--- src/rtl/load_store_unit_if.sv ---
// rtl/load_store_unit_if.sv - data-memory req/ack port bundle for load_store_unit
interface load_store_unit_if;
    logic        mem_req;
    logic        mem_we;
    logic [31:0] mem_addr;
    logic [31:0] mem_wdata;
    logic [3:0]  mem_wstrb;
    logic        mem_ack;
    logic [31:0] mem_rdata;

    modport master (
        output mem_req,
        output mem_we,
        output mem_addr,
        output mem_wdata,
        output mem_wstrb,
        input  mem_ack,
        input  mem_rdata
    );

    modport slave (
        input  mem_req,
        input  mem_we,
        input  mem_addr,
        input  mem_wdata,
        input  mem_wstrb,
        output mem_ack,
        output mem_rdata
    );
endinterface

--- src/rtl/load_store_unit.sv ---
// rtl/load_store_unit.sv - RV32I multi-cycle load/store unit; optional request timeout via LSU_TIMEOUT_EN
module load_store_unit #(
    parameter int unsigned TIMEOUT_CYCLES = 16
) (
    input  logic                      clk,
    input  logic                      rst,
    input  logic                      start,
    input  logic                      is_store,
    input  logic [2:0]                funct3,
    input  logic [31:0]               addr,
    input  logic [31:0]               store_data,
    output logic                      busy,
    output logic                      done,
    output logic [31:0]               load_data,
    output logic                      err,
    load_store_unit_if.master         mem
);

    typedef enum logic [1:0] {
        IDLE = 2'd0,
        REQ  = 2'd1,
        RESP = 2'd2
    } state_t;

    state_t      state;
    state_t      state_nxt;

    logic        r_store;
    logic [2:0]  r_f3;
    logic [1:0]  r_off;
    logic        r_err;
    logic [31:0] addr_q;
    logic [31:0] wdata_q;
    logic [3:0]  wstrb_q;

    logic        accept;
    logic        bad_req;
    logic        ack_hit;
    logic        timeout_hit;
    logic [31:0] wdata_c;
    logic [3:0]  wstrb_c;
    logic [7:0]  byte_v;
    logic [15:0] half_v;
    logic [31:0] ext_c;

    assign accept  = (state == IDLE) && start;
    assign ack_hit = (state == REQ) && mem.mem_ack;

    // Classify the incoming request: illegal encodings and misaligned halves/words never reach memory
    always_comb begin
        bad_req = 1'b0;
        if ((funct3 == 3'b011) || (funct3[2:1] == 2'b11) || (is_store && funct3[2]))
            bad_req = 1'b1;
        if ((funct3[1:0] == 2'b01) && addr[0])
            bad_req = 1'b1;
        if ((funct3 == 3'b010) && (addr[1:0] != 2'b00))
            bad_req = 1'b1;
    end

    // Replicate store data across lanes and build the byte strobes from the low address bits
    always_comb begin
        wdata_c = store_data;
        wstrb_c = 4'b1111;
        case (funct3[1:0])
            2'b00: begin
                wdata_c = {4{store_data[7:0]}};
                wstrb_c = 4'b0001 << addr[1:0];
            end
            2'b01: begin
                wdata_c = {2{store_data[15:0]}};
                wstrb_c = 4'b0011 << addr[1:0];
            end
            default: begin
                wdata_c = store_data;
                wstrb_c = 4'b1111;
            end
        endcase
        if (!is_store)
            wstrb_c = 4'b0000;
    end

    // Pick the addressed byte/half out of the read word and extend it
    always_comb begin
        byte_v = mem.mem_rdata[7:0];
        case (r_off)
            2'b00:   byte_v = mem.mem_rdata[7:0];
            2'b01:   byte_v = mem.mem_rdata[15:8];
            2'b10:   byte_v = mem.mem_rdata[23:16];
            default: byte_v = mem.mem_rdata[31:24];
        endcase
        half_v = r_off[1] ? mem.mem_rdata[31:16] : mem.mem_rdata[15:0];
        case (r_f3)
            3'b000:  ext_c = {{24{byte_v[7]}}, byte_v};
            3'b001:  ext_c = {{16{half_v[15]}}, half_v};
            3'b100:  ext_c = {24'd0, byte_v};
            3'b101:  ext_c = {16'd0, half_v};
            default: ext_c = mem.mem_rdata;
        endcase
    end

`ifdef LSU_TIMEOUT_EN
    localparam int TW = (TIMEOUT_CYCLES > 1) ? $clog2(TIMEOUT_CYCLES) : 1;
    logic [TW-1:0] to_cnt;

    assign timeout_hit = (state == REQ) && !mem.mem_ack && (to_cnt == TW'(TIMEOUT_CYCLES - 1));

    // Count cycles spent waiting in REQ; cleared whenever the request is not outstanding
    always_ff @(posedge clk) begin
        if (rst || (state != REQ))
            to_cnt <= '0;
        else
            to_cnt <= to_cnt + TW'(1);
    end
`else
    assign timeout_hit = 1'b0;
`endif

    // State register
    always_ff @(posedge clk) begin
        if (rst)
            state <= IDLE;
        else
            state <= state_nxt;
    end

    // Next-state: errors skip memory, REQ waits for ack (or expiry), RESP lasts one cycle
    always_comb begin
        state_nxt = state;
        case (state)
            IDLE: if (start) state_nxt = bad_req ? RESP : REQ;
            REQ:  if (ack_hit || timeout_hit) state_nxt = RESP;
            RESP: state_nxt = IDLE;
            default: state_nxt = IDLE;
        endcase
    end

    // Request capture, memory-side output registers and load result register
    always_ff @(posedge clk) begin
        if (rst) begin
            r_store   <= 1'b0;
            r_f3      <= 3'b000;
            r_off     <= 2'b00;
            r_err     <= 1'b0;
            addr_q    <= '0;
            wdata_q   <= '0;
            wstrb_q   <= '0;
            load_data <= '0;
        end else begin
            if (accept) begin
                r_store <= is_store;
                r_f3    <= funct3;
                r_off   <= addr[1:0];
                r_err   <= bad_req;
                if (!bad_req) begin
                    addr_q  <= {addr[31:2], 2'b00};
                    wdata_q <= wdata_c;
                    wstrb_q <= wstrb_c;
                end
            end
            if (ack_hit && !r_store)
                load_data <= ext_c;
            if (timeout_hit)
                r_err <= 1'b1;
        end
    end

    assign busy          = (state != IDLE);
    assign done          = (state == RESP);
    assign err           = (state == RESP) && r_err;
    assign mem.mem_req   = (state == REQ);
    assign mem.mem_we    = (state == REQ) && r_store;
    assign mem.mem_addr  = addr_q;
    assign mem.mem_wdata = wdata_q;
    assign mem.mem_wstrb = wstrb_q;

endmodule

--- src/flat_wrapper.sv ---
// flat-port wrapper written by rule: the top's interface ports become plain ports
module load_store_unit_flat 
#(
    parameter int unsigned TIMEOUT_CYCLES = 16
)
  (clk, rst, start, is_store, funct3, addr, store_data, busy, done, load_data, err, mem_mem_req, mem_mem_we, mem_mem_addr, mem_mem_wdata, mem_mem_wstrb, mem_mem_ack, mem_mem_rdata);
  load_store_unit_if mem_i ();
  input  logic clk;
  input  logic rst;
  input  logic start;
  input  logic is_store;
  input  logic [2:0] funct3;
  input  logic [31:0] addr;
  input  logic [31:0] store_data;
  output logic busy;
  output logic done;
  output logic [31:0] load_data;
  output logic err;
  output wire logic [$bits(mem_i.mem_req)-1:0] mem_mem_req;
  output wire logic [$bits(mem_i.mem_we)-1:0] mem_mem_we;
  output wire logic [$bits(mem_i.mem_addr)-1:0] mem_mem_addr;
  output wire logic [$bits(mem_i.mem_wdata)-1:0] mem_mem_wdata;
  output wire logic [$bits(mem_i.mem_wstrb)-1:0] mem_mem_wstrb;
  input wire logic [$bits(mem_i.mem_ack)-1:0] mem_mem_ack;
  input wire logic [$bits(mem_i.mem_rdata)-1:0] mem_mem_rdata;
  assign mem_mem_req = mem_i.mem_req;
  assign mem_mem_we = mem_i.mem_we;
  assign mem_mem_addr = mem_i.mem_addr;
  assign mem_mem_wdata = mem_i.mem_wdata;
  assign mem_mem_wstrb = mem_i.mem_wstrb;
  assign mem_i.mem_ack = mem_mem_ack;
  assign mem_i.mem_rdata = mem_mem_rdata;
  load_store_unit #(.TIMEOUT_CYCLES(TIMEOUT_CYCLES)) u_core (.clk(clk), .rst(rst), .start(start), .is_store(is_store), .funct3(funct3), .addr(addr), .store_data(store_data), .busy(busy), .done(done), .load_data(load_data), .err(err), .mem(mem_i));
endmodule
--- config.mk ---
export PLATFORM = asap7
export DESIGN_NAME = load_store_unit_flat
export DESIGN_NICKNAME = d
export VERILOG_FILES = /design/src/rtl/load_store_unit_if.sv /design/src/rtl/load_store_unit.sv /design/src/flat_wrapper.sv
export SDC_FILE = /design/constraint.sdc
export NUM_CORES = 1
export LEC_CHECK = 0
export BUFFER_PORTS_ARGS = -buffer_cell BUFx2_ASAP7_75t_R
export CAP_MARGIN = 20
export CORE_ASPECT_RATIO = 1.2
export CORE_MARGIN = 1
export CORE_UTILIZATION = 45
export CORNER = WC
export DETAILED_ROUTE_END_ITERATION = 10
export HOLD_SLACK_MARGIN = 3.0
export PLACE_DENSITY_LB_ADDON = 0.12
export REMOVE_ABC_BUFFERS = 1
export SYNTH_ARGS = -nofsm -noshare
export SYNTH_HDL_FRONTEND = slang
export SYNTH_SLANG_ARGS = --single-unit
export TNS_END_PERCENT = 1
--- constraint.sdc ---
# times in ps, capacitances in fF
create_clock -name clk -period 670 [get_ports clk]
set_input_delay 167.5 -clock clk [delete_from_list [all_inputs] [get_ports clk]]
set_output_delay 167.5 -clock clk [all_outputs]
set_load 1 [all_outputs]
==> reports/metrics.cfg, run 1 <==
[die]
core_um2=185
die-area_um2=247
rows=55
ios=209
die_h_um=17.0
die_width_um=14.5
start_util_pct=45.6

[placement]
gp_congestion=0.564
port_buffers=206
pre_cts_ws_ps=86.7
post_dp_cell_area_um2=94.2
place_hpwl_mm=1.47

[clock_tree]
cts_sinks=107
ctsResizeCount=0
cts_hold_buf=0
clock_latency_ps=98
htree_num_levels=3
clk_path_buf_depth=2
clockRootBuffer=BUFx4
postCtsSetupRepairBufs=0
cts_tree=built
clk_pin_slew_ps=48
cts_buffers=9

[setup_path]
slowest_delay_ps=170
cp-start-kind=flop
critPathSlowestCell=DFFHQNx1
worst-endpoint-arrival_ps=626
critPathKind=reg2reg
cp-end-kind=flop
r2r_start=u_core.r_off[1]$_SDFFE_PP0P_
path_delay_family=flip-flops
critPathBufInv=1
cp_max_fo=21
critPathLaunch=u_core.r_off[1]$_SDFFE_PP0P_
path_cells=INVx1 -> AOI21x1 -> OA33x2 -> AND3x1 -> AOI221x1
required_ps=759

[drt]
m2_length_um=729
ant_nets=0
viasPerCell=7.08
wl_per_cell_um=2.21
drt-total-wl_mm=2.03
remaining_drc_errors=0
dr_wl_m3_um=933
drtPass1Iterations=4
routed-wl-m4_um=242
drt_iter0_drc=156
vias=6497

[synth]
ys_seq_area_share_pct=36.9
synthCells=699
synth_xor_area_share_pct=0
synth-simple-area-share_pct=10.1
synth_compound_area_share_pct=35.6
ys_types=29
synth_area_um2=84.5
yosys_warnings=1
synthAdderAreaFrac_pct=0
synth_comb_area_leader=compound AO/OA/AOI/OAI gates
ys_seq_elements=107
syn-mean-instance-area_um2=0.121

[global_route]
gr-usage-all-layers_pct=9.82
grt_pass1_wl_mm=3.10
grt_max_degree=74
grt_pass1_vias=6311
grt_overflow=0

[job]
drv_cap=0

[sta]
slew_headroom_pct=18.3
final_hold_viol_count=0
tns_ps=0
slew_viol_final=0
max_freq_ghz=1.86
finalSetupViolCount=0
finalClockSkew_ps=7.21
fin_ws_ps=133
rsz0062_at_grt=false
period_share_pct=80.2
worst-slew-pin-transition_ps=262
period_minus_slack_ps=537

[final_layout]
area.growth.synth_to_final_pct=14.6
drive_gt1_share_pct=47.0
multi_input_area_um2=38.6
fin_nets=907
final_area_um2=96.9
ff_latch_area_um2=31.2
antennaDiodeCount=0
final.fill_count=1000

[power]
ir_drop_v=0.00111
p_per_area_mw_per_mm2=3670
p_leak_nw=1220

[run_status]
status=complete, no violations

[min_path]
worstHoldStart=u_core.load_data[31]$_SDFFE_PP0P_
hold_path_class=reg2reg

==> worst paths after layout <==
kind	end	cells past startpoint	slack, ps
max reg2reg	u_core.load_data[18]$_SDFFE_PP0P_	5	133
max	u_core.load_data[18]$_SDFFE_PP0P_	5	133
min reg2reg	u_core.load_data[31]$_SDFFE_PP0P_	1	90
min	u_core.load_data[31]$_SDFFE_PP0P_	1	90
==> sequential cells by signal, indices dropped and copies added (netlist names) <==
signal / cells
u_core.load_data: 32
u_core.r_f3: 3
u_core.mem.mem_wstrb: 4
u_core.state: 2
u_core.r_store: 1
u_core.mem.mem_wdata: 32
u_core.mem.mem_addr: 30
u_core.r_err: 1
u_core.r_off: 2
==> routing by layer <==
layer	part of all wire [%]	global-route usage [%]	vias to the layer above
M7	0	0	-
M3	46	19.2	464
M4	12	3.83	120
M5	6.0	4.32	2
M2	36	20.8	3389
M6	0	0	0
M1	-	-	2522
==> cell type report <==
| type | count | area share (%) |
|---|---|---|
| clock buffers | 14 | 2.35 |
| clock inverters | 2 | 0.406 |
| inverters | 116 | 5.27 |
| multi-input cells | 351 | 39.8 |
| flip-flops and latches | 107 | 32.2 |
| well taps | 110 | 3.31 |
| tie cells | 2 | 0.0903 |
| repair buffers | 216 | 16.5 |
==> cells in the mapped netlist <==
library cell	number	area, um^2
TIELOx1	1	0.0437
AOI221x1	27	5.51
BUFx6f	4	0.583
OAI21x1	1	0.117
AO22x1	6	0.787
AOI21x1	4	0.467
NOR2x1	3	0.262
OA21x2	13	1.33
OA211x2	82	9.56
AOI22x1	7	1.02
BUFx2	102	7.44
INVx1	116	5.07
AO221x1	14	2.04
OR2x2	10	0.875
AO32x1	1	0.117
NAND2x1	28	2.45
OR4x1	2	0.204
AND2x4	1	0.146
BUFx3	17	1.49
BUFx4f	1	0.117
OA31x2	1	0.219
NAND2x2	2	0.292
AO21x1	100	8.75
OA33x2	1	0.146
OR3x1	3	0.262
AND2x2	35	3.06
DFFHQNx1	107	31.2
AND3x4	1	0.204
AND3x1	9	0.787
==> stage by stage <==
step	util (%)	power [W]	hold WS, ps	instances
floorplan	-	0.000228	84.8	576
global placement	50.9	0.000256	89.2	902
detailed placement	50.9	0.000257	89.0	902
CTS	52.3	0.000357	90.7	918
global route	52.3	0.000366	93.3	918
finish	52.3	0.000356	90.2	918
==> worst register-to-register path, stage by stage (launching register included) <==
cell and delay [ps]:
DFFHQNx1 170, INVx1 55, AOI21x1 39, OA33x2 45, AND3x1 142, AOI221x1 77
==> cells by family (layout without fill, tap and decap cells) <==
group / count (synthesis) / after routing
buf+inv: 240 / 348
simple gates: 94 / 94
flops: 107 / 107
other cells: 1 / 2
compound gates: 257 / 257
==> power by group <==
part	internal (W)	switching [W]	leakage, nW
Combinational	0.0000434	0.0000397	892
Sequential	0.000161	0.00000489	282
Clock	0.0000548	0.0000505	47.0
Total	0.000259	0.0000951	1220
==> placed cells by master, fill, tap and decap left out <==
cell and count:
OR4x1 2, BUFx10 2, AOI221x1 27, INVx2 2, AO21x1 100, DFFHQNx1 107, OR2x2 10, AOI21x1 4
AND2x2 35, NAND2x1 28, OAI21x1 1, AND3x4 1, CKINVDCx5p33 1, TIELOx1 2, NOR2x1 3, INVx1 114
BUFx2 211, OA33x2 1, AND2x4 1, BUFx6f 2, AO32x1 1, AO22x1 6, AND3x1 9, BUFx5 2
NAND2x2 2, OA21x2 13, BUFx4 9, BUFx24 2, OR3x1 3, INVx3 1, OA211x2 82, AO221x1 14
OA31x2 1, AOI22x1 7, BUFx3 2
Note: power is estimated with default switching activity, not from simulation.
==> run 2: changes to the inputs <==
==> constraint.sdc (replaced) <==
# times in ps, capacitances in fF
create_clock -name clk -period 535 [get_ports clk]
set_input_delay 133.75 -clock clk [delete_from_list [all_inputs] [get_ports clk]]
set_output_delay 133.75 -clock clk [all_outputs]
set_load 1 [all_outputs]
==> reports/metrics.cfg, run 2 (synthesized netlist as in run 1, its figures left out) <==
[drt]
drt-total-wl_mm=2.00
ant_nets=0
viasPerCell=7.05
drt_iter0_drc=146
remaining_drc_errors=0
drtPass1Iterations=4
wl_per_cell_um=2.15
vias=6539

[setup_path]
cp_max_fo=8
critPathKind=reg2out
path_cells=INVx1 -> AND3x1 -> BUFx2
path_delay_family=flip-flops
critPathSlowestCell=DFFHQNx1
critPathBufInv=2
cp-start-kind=flop
slowest_delay_ps=128
required_ps=401
worst-endpoint-arrival_ps=343
cp-end-kind=output pin

[final_layout]
final.fill_count=1043
fin_nets=916
layout_commonest_cell=BUFx2
area.growth.synth_to_final_pct=15.0
multi_input_area_um2=38.6
layout_common_cells=BUFx2, INVx1, DFFHQNx1, AO21x1, OA211x2
drive_gt1_share_pct=47.6
final_cells=927
antennaDiodeCount=0
final_area_um2=97.2
ff_latch_area_um2=31.2

[sta]
max_freq_ghz=2.10
period_minus_slack_ps=477
fin_ws_ps=58.1
finalSetupViolCount=0
worst-slew-pin-transition_ps=244
rsz0062_at_grt=false
finalClockSkew_ps=6.64
slew_headroom_pct=23.7
final_hold_viol_count=0
whs_ps=67.6
slew_viol_final=0
period_share_pct=89.1

[min_path]
hold_path_class=in2reg

[clock_tree]
postCtsSetupRepairBufs=0
ctsResizeCount=0
cts_hold_buf=0
clk_pin_slew_ps=50
cts_tree=built
cts_sinks=107
cts_buffers=9
clk_path_buf_depth=2
htree_num_levels=3
clockRootBuffer=BUFx4
clock_latency_ps=99

[global_route]
grt_max_degree=57
grt_overflow=0
grt_pass1_vias=6232
grt_pass1_wl_mm=3.09
gr-usage-all-layers_pct=9.74

[placement]
post_dp_cell_area_um2=94.8
port_buffers=206
gp_congestion=0.560
dp_cells=911
pre_cts_ws_ps=49.7
place_hpwl_mm=1.50

[power]
ir_drop_v=0.00153
p_leak_nw=1210
seqPwrFrac_pct=49.5
netSwitchingPower_w=0.000125
clock_power_share_pct=25.4
internal_power_w=0.000293
swShare_pct=29.8
p_comb_share_pct=25.2
p_per_area_mw_per_mm2=4320

[die]
rows=55
die_width_um=14.5
core_um2=185
start_util_pct=45.6
die-area_um2=247
die_h_um=17.0
ios=209

[job]
drv_cap=0

[run_status]
status=complete, no violations

run 2: cell count changes in the layout (fill, tap and decap cells not counted):
cell | before | now
CKINVDCx6p67 | 0 | 1
INVx5 | 0 | 1
CKINVDCx5p33 | 1 | 2
BUFx5 | 2 | 0
BUFx2 | 211 | 218
BUFx3 | 2 | 5
INVx6 | 0 | 1
BUFx10 | 2 | 1
BUFx24 | 2 | 0
run 2: layout make-up:
class	instances	area share [%]
clock buffer	10	1.15
clock inverter	6	1.32
inverter	116	5.25
multi-input combinational	351	39.7
sequential	107	32.1
tap	110	3.30
tie	2	0.0900
timing repair buffer	225	17.1
run 2: path summary, 6_finish.rpt:
check / start / to / slack, ps / cells past startpoint
min reg2reg: u_core.load_data[2]$_SDFFE_PP0P_ / u_core.load_data[2]$_SDFFE_PP0P_ / 90 / 1
min: mem_mem_rdata[9] / u_core.load_data[9]$_SDFFE_PP0P_ / 68 / 3
max: u_core.state[1]$_SDFFE_PP0P_ / err / 58 / 3
max reg2reg: u_core.state[0]$_SDFFE_PP0P_ / u_core.load_data[21]$_SDFFE_PP0P_ / 63 / 5
run 2: power by group through the flow:
stage,logic (W),clock network (W),registers (W)
after detailed placement,0.000106,0,0.000216
after global placement,0.000105,0,0.000216
final,0.000106,0.000106,0.000208
after floorplan,0.0000695,0,0.000215
after CTS,0.000106,0.000107,0.000208
after global routing,0.000111,0.000113,0.000208
run 2: worst register-to-register path, stage delays in order, from the launching register on:
cell      delay [ps]
DFFHQNx1         115
INVx1             47
AND2x4            39
AND3x4            51
AND3x1           139
AOI221x1          71
run 2: routing by layer:
metal  vias up  wire, um  global-route usage, %
M7           -         0                      0
M1        2540         -                      -
M3         489       907                   18.7
M6           0         0                      0
M4         122       233                   4.17
M2        3388       729                   20.6
M5           0       126                   4.42
run 2: metrics by stage:
step	TNS (ps)	util (%)	total power (W)
global placement	0	51.2	0.000321
floorplan	-13370	-	0.000285
detailed placement	0	51.2	0.000322
global route	0	52.5	0.000433
finish	0	52.5	0.000420
CTS	0	52.5	0.000421
